==> config.mk <==
export PLATFORM = asap7
export DESIGN_NAME = div_seq_ctrl_flat
export DESIGN_NICKNAME = d
export VERILOG_FILES = /design/src/rtl/div_seq_ctrl_pkg.sv /design/src/rtl/div_seq_ctrl_if.sv /design/src/rtl/div_seq_ctrl_addsub.sv /design/src/rtl/div_seq_ctrl.sv /design/src/flat_wrapper.sv
export SDC_FILE = /design/constraint.sdc
export NUM_CORES = 1
export LEC_CHECK = 0
export ABC_AREA = 1
export BUFFER_PORTS_ARGS = -buffer_cell BUFx3_ASAP7_75t_R
export CORE_MARGIN = 1
export CORE_UTILIZATION = 40
export CORNER = BC
export CTS_CLUSTER_DIAMETER = 8
export DETAILED_ROUTE_END_ITERATION = 8
export PLACE_DENSITY = 0.57
export SYNTH_ARGS = -nofsm -noshare
export SYNTH_HDL_FRONTEND = slang
export SYNTH_SLANG_ARGS = --single-unit
==> constraint.sdc <==
# times in ps, capacitances in fF
create_clock -name clk -period 570 [get_ports clk]
set_clock_uncertainty 10 [all_clocks]
set_input_delay 85.5 -clock clk [delete_from_list [all_inputs] [get_ports clk]]
set_output_delay 85.5 -clock clk [all_outputs]
set_load 5 [all_outputs]
==> src/rtl/div_seq_ctrl_pkg.sv <==
// Shared types and opcode decode for the sequential RV32M divider.
package div_seq_ctrl_pkg;

  // opSel encodings
  localparam logic [1:0] OP_DIV  = 2'b00;
  localparam logic [1:0] OP_DIVU = 2'b01;
  localparam logic [1:0] OP_REM  = 2'b10;
  localparam logic [1:0] OP_REMU = 2'b11;

  typedef enum logic [2:0] {
    ST_IDLE  = 3'd0,
    ST_PREPA = 3'd1,
    ST_PREPB = 3'd2,
    ST_ITER  = 3'd3,
    ST_FIXUP = 3'd4,
    ST_DONE  = 3'd5
  } divState_t;

  // Signed variants have opSel[0] clear.
  function automatic logic isSigned(input logic [1:0] op);
    return ~op[0];
  endfunction

  // Remainder variants have opSel[1] set.
  function automatic logic isRem(input logic [1:0] op);
    return op[1];
  endfunction

endpackage

==> src/rtl/div_seq_ctrl_if.sv <==
// Issue/result handshake between the execute stage and the divider.
interface div_seq_ctrl_if #(parameter int NUM_SIZE = 32);
  logic                startValid;
  logic                startReady;
  logic [1:0]          opSel;
  logic [NUM_SIZE-1:0] dividend;
  logic [NUM_SIZE-1:0] divisor;
  logic                kill;
  logic                resValid;
  logic                resReady;
  logic [NUM_SIZE-1:0] result;
  logic                divByZero;

  modport master (
    output startValid, opSel, dividend, divisor, kill, resReady,
    input  startReady, resValid, result, divByZero
  );

  modport slave (
    input  startValid, opSel, dividend, divisor, kill, resReady,
    output startReady, resValid, result, divByZero
  );
endinterface

==> src/rtl/div_seq_ctrl_addsub.sv <==
// Combinational add/subtract shared by negation, trial subtraction and fixup.
module addSubComp #(parameter int NUM_SIZE = 33) (
  input  logic [NUM_SIZE-1:0] a,
  input  logic [NUM_SIZE-1:0] b,
  input  logic                sub,
  output logic [NUM_SIZE-1:0] sum
);
  // Plain two's-complement add or subtract.
  always_comb sum = sub ? (a - b) : (a + b);
endmodule

==> src/rtl/div_seq_ctrl.sv <==
// Multi-cycle restoring divider for DIV/DIVU/REM/REMU using one shared
// N+1-bit subtractor for operand negation, trial subtraction and sign fixup.
module div_seq_ctrl
  import div_seq_ctrl_pkg::*;
#(
  parameter int NUM_SIZE = 32
) (
  input  logic         clk,
  input  logic         rst,
  div_seq_ctrl_if.slave bus
);
  localparam int CW = $clog2(NUM_SIZE);
  localparam int AW = NUM_SIZE + 1;

  divState_t           state;
  logic [1:0]          op;
  logic [NUM_SIZE-1:0] qReg;     // dividend magnitude, then quotient
  logic [NUM_SIZE-1:0] rReg;     // partial remainder, then selected result
  logic [NUM_SIZE-1:0] dReg;     // divisor magnitude
  logic [NUM_SIZE-1:0] origA;    // untouched dividend for the divide-by-zero remainder
  logic [CW-1:0]       count;
  logic                aNeg, qNeg, rNeg, dZero, fixPh;
  logic                startReady, resValid, divByZero;
  logic [NUM_SIZE-1:0] result;

  logic [AW-1:0]       addA, addB, addSum;
  logic                accept, trialNeg, fixNeg;

  assign accept   = bus.startValid & startReady;
  assign trialNeg = addSum[AW-1];
  assign fixNeg   = isRem(op) ? rNeg : qNeg;

  // Shared-unit operands depend only on state and registers, never on inputs.
  always_comb begin
    addA = '0;
    addB = '0;
    case (state)
      ST_PREPA: addB = {1'b0, qReg};
      ST_PREPB: addB = {1'b0, dReg};
      ST_ITER: begin
        addA = {rReg, qReg[NUM_SIZE-1]};
        addB = {1'b0, dReg};
      end
      ST_FIXUP: addB = {1'b0, rReg};
      default: ;
    endcase
  end

  addSubComp #(.NUM_SIZE(AW)) uAddSub (
    .a   (addA),
    .b   (addB),
    .sub (1'b1),
    .sum (addSum)
  );

  // Sequencer: operand prep, NUM_SIZE restoring steps, two-phase fixup, hold.
  always_ff @(posedge clk or posedge rst) begin
    if (rst) begin
      state      <= ST_IDLE;
      op         <= '0;
      qReg       <= '0;
      rReg       <= '0;
      dReg       <= '0;
      origA      <= '0;
      count      <= '0;
      aNeg       <= 1'b0;
      qNeg       <= 1'b0;
      rNeg       <= 1'b0;
      dZero      <= 1'b0;
      fixPh      <= 1'b0;
      startReady <= 1'b1;
      resValid   <= 1'b0;
      divByZero  <= 1'b0;
      result     <= '0;
    end else if (bus.kill && state != ST_IDLE) begin
      state      <= ST_IDLE;
      startReady <= 1'b1;
      resValid   <= 1'b0;
    end else begin
      case (state)
        ST_IDLE: if (accept) begin
          op         <= bus.opSel;
          qReg       <= bus.dividend;
          origA      <= bus.dividend;
          dReg       <= bus.divisor;
          startReady <= 1'b0;
          state      <= ST_PREPA;
        end
        ST_PREPA: begin
          aNeg <= isSigned(op) & qReg[NUM_SIZE-1];
          if (isSigned(op) && qReg[NUM_SIZE-1]) qReg <= addSum[NUM_SIZE-1:0];
          state <= ST_PREPB;
        end
        ST_PREPB: begin
          qNeg  <= aNeg ^ (isSigned(op) & dReg[NUM_SIZE-1]);
          rNeg  <= aNeg;
          dZero <= (dReg == '0);
          if (isSigned(op) && dReg[NUM_SIZE-1]) dReg <= addSum[NUM_SIZE-1:0];
          rReg  <= '0;
          count <= '0;
          state <= ST_ITER;
        end
        ST_ITER: begin
          if (!trialNeg) begin
            rReg <= addSum[NUM_SIZE-1:0];
            qReg <= {qReg[NUM_SIZE-2:0], 1'b1};
          end else begin
            rReg <= {rReg[NUM_SIZE-2:0], qReg[NUM_SIZE-1]};
            qReg <= {qReg[NUM_SIZE-2:0], 1'b0};
          end
          count <= count + 1'b1;
          if (count == CW'(NUM_SIZE - 1)) begin
            fixPh <= 1'b0;
            state <= ST_FIXUP;
          end
        end
        ST_FIXUP: begin
          // Phase 0 parks the chosen magnitude in rReg so the shared unit
          // can negate it in phase 1 with a state-only operand mux.
          if (!fixPh) begin
            if (!isRem(op)) rReg <= qReg;
            fixPh <= 1'b1;
          end else begin
            if (dZero) result <= isRem(op) ? origA : '1;
            else       result <= fixNeg ? addSum[NUM_SIZE-1:0] : rReg;
            divByZero <= dZero;
            resValid  <= 1'b1;
            state     <= ST_DONE;
          end
        end
        ST_DONE: if (bus.resReady) begin
          resValid   <= 1'b0;
          startReady <= 1'b1;
          state      <= ST_IDLE;
        end
        default: state <= ST_IDLE;
      endcase
    end
  end

  assign bus.startReady = startReady;
  assign bus.resValid   = resValid;
  assign bus.result     = result;
  assign bus.divByZero  = divByZero;

endmodule

==> src/flat_wrapper.sv <==
// flat-port wrapper written by rule: the top's interface ports become plain ports
module div_seq_ctrl_flat import div_seq_ctrl_pkg::*;
#(
  parameter int NUM_SIZE = 32
)
  (clk, rst, bus_startValid, bus_opSel, bus_dividend, bus_divisor, bus_kill, bus_resReady, bus_startReady, bus_resValid, bus_result, bus_divByZero);
  div_seq_ctrl_if #(.NUM_SIZE(NUM_SIZE)) bus_i ();
  input  logic clk;
  input  logic rst;
  input wire logic [$bits(bus_i.startValid)-1:0] bus_startValid;
  input wire logic [$bits(bus_i.opSel)-1:0] bus_opSel;
  input wire logic [$bits(bus_i.dividend)-1:0] bus_dividend;
  input wire logic [$bits(bus_i.divisor)-1:0] bus_divisor;
  input wire logic [$bits(bus_i.kill)-1:0] bus_kill;
  input wire logic [$bits(bus_i.resReady)-1:0] bus_resReady;
  output wire logic [$bits(bus_i.startReady)-1:0] bus_startReady;
  output wire logic [$bits(bus_i.resValid)-1:0] bus_resValid;
  output wire logic [$bits(bus_i.result)-1:0] bus_result;
  output wire logic [$bits(bus_i.divByZero)-1:0] bus_divByZero;
  assign bus_i.startValid = bus_startValid;
  assign bus_i.opSel = bus_opSel;
  assign bus_i.dividend = bus_dividend;
  assign bus_i.divisor = bus_divisor;
  assign bus_i.kill = bus_kill;
  assign bus_i.resReady = bus_resReady;
  assign bus_startReady = bus_i.startReady;
  assign bus_resValid = bus_i.resValid;
  assign bus_result = bus_i.result;
  assign bus_divByZero = bus_i.divByZero;
  div_seq_ctrl #(.NUM_SIZE(NUM_SIZE)) u_core (.clk(clk), .rst(rst), .bus(bus_i));
endmodule
==> impl_metrics.tcl, run 1 <==
set metrics [dict create \
    layout.nets 2271 \
    diodes 0 \
    core.rowCount 90 \
    track_usage_pct 11.9 \
    clock_path_buffers 2 \
    rsz0062_at_grt "no" \
    crit_required_ps 616 \
    cts_sinks 178 \
    fin_setup_tns_ps 0 \
    critical_path_class "flip-flop to flip-flop" \
    root_buffer "BUFx8" \
    clock_latency_ps 64 \
    cts.repair.resized 0 \
    viasPerCell 7.83 \
    place_hpwl_um 5550 \
    cts_tree "done" \
    rr_worst_depth 17 \
    num_vias 18700 \
    drtPass1Iterations 4 \
    syn_area_um2 239 \
    postCtsSetupBuffers 0 \
    grt_pass1_vias 16700 \
    die-area_um2 698 \
    avgRoutedWirePerCell_um 2.93 \
    coreArea_um2 592 \
    post-route-period-util_pct 90.1 \
    grt_start_max_net_pins 69 \
    whs_path_depth 2 \
    place_congestion 0.630 \
    ys_ff_latch 178 \
    routed_wirelength_um 7020 \
    final-hold-violation-count 0 \
    max_freq_mhz 1950 \
    critPathMaxFanout 30 \
    portBuffers 105 \
    yosysUniqueCellTypes 37 \
    fp.dieW_um 26.4 \
    ys_warn_count 1 \
    status "complete, no violations" \
    chipHeight_um 26.4 \
    cts_buffers 17 \
    drc_errors 0 \
    clkTransAtPathRegs_ps 15 \
    maxCapViolations 0 \
    drive_gt1_share_pct 18.3 \
    slew_headroom_pct 15.6 \
    avgSynthCellArea_um2 0.122 \
    gr-total-overflow 0 \
    hold_class "input pin to flip-flop" \
    cp_data_arrival_time_ps 559 \
    antenna_left 0 \
    crit_path_end_kind "flip-flop" \
    worst_pin_slew_ps 270 \
    holdBufCountCts 0 \
    h-tree-depth 4 \
    timing.final.max_slew_violations 0 \
    worstSetupStartpointType "flip-flop" \
    start_util_pct 40.3 \
    syn_inst 1958 \
    grt_pass1_wl_um 10200 \
    io_pins 106 \
    seq_area_frac_synth_pct 28.3 \
    period_minus_slack_ps 514 \
    setup_viol 0 \
    syn_to_final_growth_pct 11.0 \
    first_iter_violations 453 \
]
==> logic make-up after synthesis <==
group | share of synthesized area [%]
xor+xnor | 2.08
fa+ha+maj | 0.0855
simple gates | 29.4
compound gates | 31.4
buf+inv | 8.73
flops | 28.3
other cells | 0.0183
==> metrics by stage <==
step | setup WS [ps] | area [um2] | util (%) | instances | hold slack (ps)
after global routing | 39.2 | 265 | 44.8 | 2392 | 20.9
after CTS | 67.6 | 265 | 44.8 | 2392 | 22.8
after global placement | 78.8 | 256 | 43.3 | 2360 | 29.3
final | 56.3 | 265 | 44.8 | 2392 | 24.1
after detailed placement | 71.9 | 256 | 43.3 | 2360 | 29.9
after floorplan | 13.1 | 246 | - | 2135 | 28.5
==> registers in the layout, summed over array words and instances, names as in the netlist <==
signal / cells
u_core.aNeg: 1
u_core.bus.divByZero: 1
u_core.bus.resValid: 1
u_core.bus.result: 32
u_core.bus.startReady: 1
u_core.count: 5
u_core.dReg: 32
u_core.dZero: 1
u_core.fixPh: 1
u_core.op: 2
u_core.origA: 32
u_core.qNeg: 1
u_core.qReg: 32
u_core.rNeg: 1
u_core.rReg: 32
u_core.state: 3
==> cell type report <==
cell class | instances | area [um2]
Fill cell | 3120 | 327
Multi-Input combinational cell | 1405 | 151
Sequential cell | 178 | 67.5
Inverter | 283 | 12.6
Timing Repair Buffer | 136 | 12.3
Tie cell | 178 | 7.79
Clock buffer | 17 | 5.31
Tap cell | 180 | 5.25
Clock inverter | 15 | 3.63
==> layer usage <==
layer	routed length [um]	GRT usage, %	vias up
M3	3900	27.7	1077
M2	2460	25.8	10800
M4	546	2.07	104
M6	0	0	0
M1	-	-	6733
M5	114	1.73	0
M7	0	0	-
==> critical path, cell delays in order, from the launching register on <==
cell and delay, ps:
DFFASRHQNx1 72, NOR2x2 39, NAND2x2 49, NOR2x1 36, INVx1 23, OAI21x1 16, NAND2x1 21, NOR2x1 24
NAND2x2 20, INVx2 10, NAND2x1 14, NOR2x1 13, OAI21x1 10, AOI21x1 10, OAI21x1 26, INVx3 48
OAI21x1 21, AOI21x1 9
==> path summary, 6_finish.rpt <==
| path | from | endpoint | slack [ps] |
|---|---|---|---|
| worst max-delay path | u_core.state[0]$_DFFE_PP0P_ | u_core.rReg[5]$_DFFE_PP0P_ | 56 |
| worst min-delay path | bus_opSel[0] | u_core.op[0]$_DFFE_PP0P_ | 24 |
| worst max register to register | u_core.state[0]$_DFFE_PP0P_ | u_core.rReg[5]$_DFFE_PP0P_ | 56 |
| worst min register to register | u_core.count[4]$_DFFE_PP0P_ | u_core.count[4]$_DFFE_PP0P_ | 30 |
| max in group asynchronous | rst | u_core.rReg[31]$_DFFE_PP0P_ | 374 |
| min in group asynchronous | rst | u_core.origA[2]$_DFFE_PP0P_ | 36 |
==> synth_stat cells (all sizes together) <==
cell type,instances,share of area [%]
AO22,43,2.4
AOI22,4,0.24
OAI22,8,0.49
AO32,5,0.24
AND2,18,0.66
FA,1,0.086
XNOR2,2,0.13
NOR3,24,1.6
OAI21,199,9.7
AO221,32,2.0
AND5,4,0.20
OA211,3,0.15
BUF,91,3.5
AOI211,1,0.073
INV,283,5.2
AOI21,139,6.8
OA21,123,5.3
NAND3,52,3.5
NOR2,243,9.2
AND4,4,0.17
DFFASRHQN,178,28
OR5,1,0.049
AOI221,1,0.086
NAND2,364,14
OA22,25,1.5
XOR2,29,1.9
AO21,69,2.5
AND3,11,0.40
TIEHI,1,0.018
==> placed cells by master, fill, tap and decap left out, types with 7 or more instances in the layout <==
cell and instances:
AND2x2 18, AND3x1 11, AO21x1 69, AO221x1 32, AO22x1 43, AOI21x1 139
BUFx16f 16, BUFx3 129, BUFx6f 7, DFFASRHQNx1 178, INVx1 272, INVx2 9
NAND2x1 354, NAND2x2 10, NAND3x1 51, NOR2x1 228, NOR2x2 15, NOR3x1 24
OA21x2 123, OA22x2 25, OAI21x1 199, OAI22x1 8, TIEHIx1 178, XOR2x2 29
Power of run 1 is left out: the tool's default activity adds up to more than one toggle a clock period on the data nets, which glitch-free logic cannot reach.
==> run 2: changes to the inputs <==
--- a/config.mk
+++ b/config.mk
@@ -8,11 +8,11 @@
 export ABC_AREA = 1
 export BUFFER_PORTS_ARGS = -buffer_cell BUFx3_ASAP7_75t_R
 export CORE_MARGIN = 1
-export CORE_UTILIZATION = 40
+export CORE_UTILIZATION = 29
 export CORNER = BC
 export CTS_CLUSTER_DIAMETER = 8
 export DETAILED_ROUTE_END_ITERATION = 8
-export PLACE_DENSITY = 0.57
+export PLACE_DENSITY = 0.56
 export SYNTH_ARGS = -nofsm -noshare
 export SYNTH_HDL_FRONTEND = slang
 export SYNTH_SLANG_ARGS = --single-unit
==> impl_metrics.tcl, run 2 (same netlist as run 1, synthesis figures left out) <==
set metrics [dict create \
    final-hold-violation-count 0 \
    critPathMaxFanout 46 \
    drtPass1Iterations 4 \
    place_congestion 0.605 \
    r2r_slack_ps 22 \
    routed_wirelength_um 7180 \
    max_freq_mhz 1830 \
    clkTransAtPathRegs_ps 16 \
    grt_start_max_net_pins 65 \
    holdPathEnd "u_core.dReg[5]$_DFFE_PP0P_" \
    setup_viol 0 \
    crit_path_end_kind "flip-flop" \
    core.rowCount 105 \
    fin_setup_tns_ps 0 \
    clock_latency_ps 66 \
    cts_tree "done" \
    period_minus_slack_ps 548 \
    io_pins 106 \
    cts.repair.resized 0 \
    start_util_pct 29.4 \
    maxCapViolations 0 \
    hold_class "input pin to flip-flop" \
    final_cell_mix "NAND2x1, INVx1, NOR2x1" \
    worst_r2r_endpoint "u_core.rReg[0]$_DFFE_PP0P_" \
    root_buffer "BUFx8" \
    crit_required_ps 606 \
    drc_errors 0 \
    rr_worst_depth 18 \
    viasPerCell 7.67 \
    post-route-period-util_pct 96.1 \
    critical_path_class "flip-flop to flip-flop" \
    place_hpwl_um 5670 \
    rsz0062_at_grt "no" \
    layout.nets 2270 \
    cts_buffers 17 \
    grt_pass1_wl_um 10400 \
    avgRoutedWirePerCell_um 2.90 \
    worstSetupStartpointType "flip-flop" \
    whs_path_depth 3 \
    fp.dieW_um 30.7 \
    die-area_um2 942 \
    syn_to_final_growth_pct 11.4 \
    hold_path.startpoint "bus_divisor[5]" \
    reg2reg_from "u_core.state[2]$_DFFE_PP0P_" \
    num_vias 19000 \
    status "complete, no violations" \
    postCtsSetupBuffers 0 \
    track_usage_pct 9.11 \
    holdBufCountCts 0 \
    first_iter_violations 413 \
    h-tree-depth 4 \
    diodes 0 \
    worst_pin_slew_ps 316 \
    final_common_cell "NAND2x1" \
    grt_pass1_vias 16800 \
    drive_gt1_share_pct 18.3 \
    clock_path_buffers 2 \
    cp_data_arrival_time_ps 584 \
    gr-total-overflow 0 \
    chipHeight_um 30.7 \
    timing.final.max_slew_violations 0 \
    antenna_left 0 \
    slew_headroom_pct 1.24 \
    coreArea_um2 811 \
    cts_sinks 178 \
    critPathLaunch "u_core.state[2]$_DFFE_PP0P_" \
    portBuffers 105 \
]
run 2: cell count changes in the layout (fill, tap and decap cells not counted):
cell,before,now
INVx3,2,3
BUFx12,0,2
CKINVDCx5p33,1,3
NAND2x2,10,11
INVx5,5,6
BUFx2,0,2
BUFx6f,7,5
CKINVDCx6p67,5,0
CKINVDCx8,3,0
run 2: worst max path at each step:
stage	to	slack, ps
after detailed placement	u_core.rReg[1]$_DFFE_PP0P_	52
after global placement	u_core.rReg[1]$_DFFE_PP0P_	61
after global routing	u_core.rReg[7]$_DFFE_PP0P_	3
after floorplan	u_core.bus.startReady$_DFFE_PP1P_	13
after CTS	u_core.rReg[1]$_DFFE_PP0P_	48
final	u_core.rReg[0]$_DFFE_PP0P_	22
run 2: worst max-delay path, cell delays in order (launching register included):
cell         delay (ps)
DFFASRHQNx1          57
INVx2                40
NOR2x2               36
NAND2x2              18
BUFx6f               29
NOR2x1               36
NOR2x1               19
NAND2x1              13
NAND2x1              18
NOR2x1               24
NAND2x2              21
NOR2x1               16
NAND2x1              14
AOI21x1              12
NOR3x1               12
OAI21x1              19
INVx3                54
OAI21x1              15
AOI21x1              11
run 2: routing by layer:
metal	part of all wire (%)	routed length, um	track usage, %	up-vias
M4	8.1	584	1.54	122
M6	0	0	0	0
M5	2.0	143	1.39	0
M3	51	3650	19.2	1125
M1	-	-	-	6732
M2	39	2800	21.8	11000
M7	0	0	0	-
run 2: cell type report:
cell class / count / area (um2)
clock buffers: 21 / 5.92
clock inverters: 11 / 1.74
fillers: 3852 / 545
inverters: 283 / 12.6
multi-input cells: 1406 / 151
flip-flops and latches: 178 / 67.5
well taps: 263 / 7.67
tie cells: 178 / 7.79
repair buffers: 134 / 12.0
run 2: per-stage QoR:
stage / setup WS, ps / area, um2 / utilization (%) / hold WS [ps] / cells
floorplan: 13.1 / 246 / - / 28.5 / 2135
global placement: 61.2 / 258 / 31.8 / 30.6 / 2441
detailed placement: 51.8 / 258 / 31.8 / 30.2 / 2441
CTS: 48.0 / 266 / 32.8 / 21.7 / 2473
global route: 3.04 / 266 / 32.8 / 22.1 / 2474
finish: 22.4 / 266 / 32.8 / 22.3 / 2474
Power of run 2 is left out for the same reason.
==> run 3: changes to the inputs <==
--- a/config.mk
+++ b/config.mk
@@ -6,12 +6,14 @@
 export NUM_CORES = 1
 export LEC_CHECK = 0
 export ABC_AREA = 1
+export ABC_CLOCK_PERIOD_IN_PS = 570
 export BUFFER_PORTS_ARGS = -buffer_cell BUFx3_ASAP7_75t_R
 export CORE_MARGIN = 1
 export CORE_UTILIZATION = 29
 export CORNER = BC
 export CTS_CLUSTER_DIAMETER = 8
 export DETAILED_ROUTE_END_ITERATION = 8
+export MAX_ROUTING_LAYER = M5
 export PLACE_DENSITY = 0.56
 export SYNTH_ARGS = -nofsm -noshare
 export SYNTH_HDL_FRONTEND = slang
==> impl_metrics.tcl, run 3 (same netlist as run 1, synthesis figures left out) <==
set metrics [dict create \
    status "complete, no violations" \
    io_pins 106 \
    start_util_pct 29.4 \
    viasPerCell 7.51 \
    cts_sinks 178 \
    crit_required_ps 605 \
    grt_pass1_wl_um 10200 \
    maxCapViolations 0 \
    final-hold-violation-count 0 \
    fp.dieW_um 30.7 \
    rsz0062_at_grt "no" \
    crit_path_end_kind "flip-flop" \
    period_minus_slack_ps 548 \
    first_iter_violations 382 \
    timing.final.max_slew_violations 0 \
    place_hpwl_um 5610 \
    syn_to_final_growth_pct 11.3 \
    root_buffer "BUFx8" \
    die-area_um2 942 \
    clock_path_buffers 2 \
    final_common_cell "NAND2x1" \
    fin_setup_tns_ps 0 \
    multi_input_area_um2 151 \
    cts_buffers 17 \
    num_vias 18600 \
    routed_wirelength_um 7010 \
    hold_slack_ps 25.6 \
    postCtsSetupBuffers 0 \
    worst_pin_slew_ps 296 \
    diodes 0 \
    crit_buf_inv 2 \
    gr-total-overflow 0 \
    critical_path_class "flip-flop to flip-flop" \
    place_congestion 0.658 \
    drtPass1Iterations 4 \
    cts_tree "done" \
    layout.nets 2272 \
    chipHeight_um 30.7 \
    crit_path_max_incr_delay_ps 55 \
    cp_slowest_cell "DFFASRHQNx1" \
    clkTransAtPathRegs_ps 13 \
    regArea_um2 67.5 \
    holdBufCountCts 0 \
    cts.repair.resized 0 \
    antenna_left 0 \
    portBuffers 105 \
    drc_errors 0 \
    critPathMaxFanout 36 \
    core.rowCount 105 \
    fill_cells 3808 \
    worstSetupStartpointType "flip-flop" \
    max_freq_mhz 1830 \
    post-route-period-util_pct 96.1 \
    drive_gt1_share_pct 18.3 \
    slew_headroom_pct 7.38 \
    clock_latency_ps 63 \
    h-tree-depth 4 \
    grt_start_max_net_pins 74 \
    coreArea_um2 811 \
    path_delay_family "simple AND/OR/NAND/NOR gates" \
    crit_chain "INVx2 -> NOR2x2 -> NAND2x2 -> BUFx6f -> NOR2x1 -> NOR2x1 -> NAND2x1 -> NAND2x1 -> NOR2x1 -> NAND2x2 -> NOR2x1 -> NAND2x1 -> AOI21x1 -> OAI21x1 -> NAND2x2 -> NAND2x1 -> OAI21x1 -> AOI21x1" \
    grt_pass1_vias 16400 \
    cp_data_arrival_time_ps 583 \
    final_cell_mix "NAND2x1, INVx1, NOR2x1" \
    setup_viol 0 \
    track_usage_pct 11.6 \
    avgRoutedWirePerCell_um 2.83 \
    hold_class "input pin to flip-flop" \
]
==> run 3: cell types whose count changed in the layout (fill, tap and decap cells not counted) <==
| cell | previous run | this run |
|---|---|---|
| CKINVDCx5p33 | 3 | 0 |
| BUFx3 | 129 | 131 |
| INVx4 | 1 | 3 |
| INVx5 | 6 | 4 |
| BUFx12 | 2 | 3 |
| BUFx16f | 16 | 17 |
| BUFx8 | 1 | 2 |
| INVx3 | 3 | 4 |
| NAND2x2 | 11 | 10 |
==> run 3: metal layers <==
metal,vias up,wire length (um),GRT usage (%),part of all wire [%]
M7,-,0,-,0
M6,0,0,-,0
M5,0,84,0.883,1.2
M4,93,604,2.12,8.6
M3,1056,3630,19.2,52
M2,10700,2690,20.9,38
M1,6736,-,-,-
==> run 3: layout make-up <==
type	count	share of cell area, %
clock buffer	23	2.38
sequential	178	25.4
timing repair buffer	137	4.71
inverter	283	4.73
tap	263	2.89
multi-input combinational	1405	56.7
tie	178	2.93
clock inverter	9	0.307
==> run 3: tightest hold or removal path, cell delays in order <==
cell and delay (ps):
BUFx3 10, OAI21x1 8, OAI22x1 6
==> run 3: stage by stage <==
stage,util (%),instances,instance area [um2],worst slack (ps)
floorplan,-,2135,246,13.1
global placement,31.8,2443,258,58.0
detailed placement,31.8,2443,258,48.5
CTS,32.7,2475,265,43.6
global route,32.8,2476,266,16.9
finish,32.8,2476,266,22.1
==> run 3: worst paths after layout <==
path,cells past startpoint,slack [ps],end,start
max,18,22,u_core.rReg[24]$_DFFE_PP0P_,u_core.state[2]$_DFFE_PP0P_
min,3,26,u_core.dReg[5]$_DFFE_PP0P_,bus_divisor[5]
max reg2reg,18,22,u_core.rReg[24]$_DFFE_PP0P_,u_core.state[2]$_DFFE_PP0P_
min reg2reg,1,31,u_core.count[4]$_DFFE_PP0P_,u_core.count[4]$_DFFE_PP0P_
max in group asynchronous,3,344,u_core.origA[19]$_DFFE_PP0P_,rst
min in group asynchronous,2,29,u_core.bus.result[2]$_DFFE_PP0P_,rst
Power of run 3 is left out for the same reason.
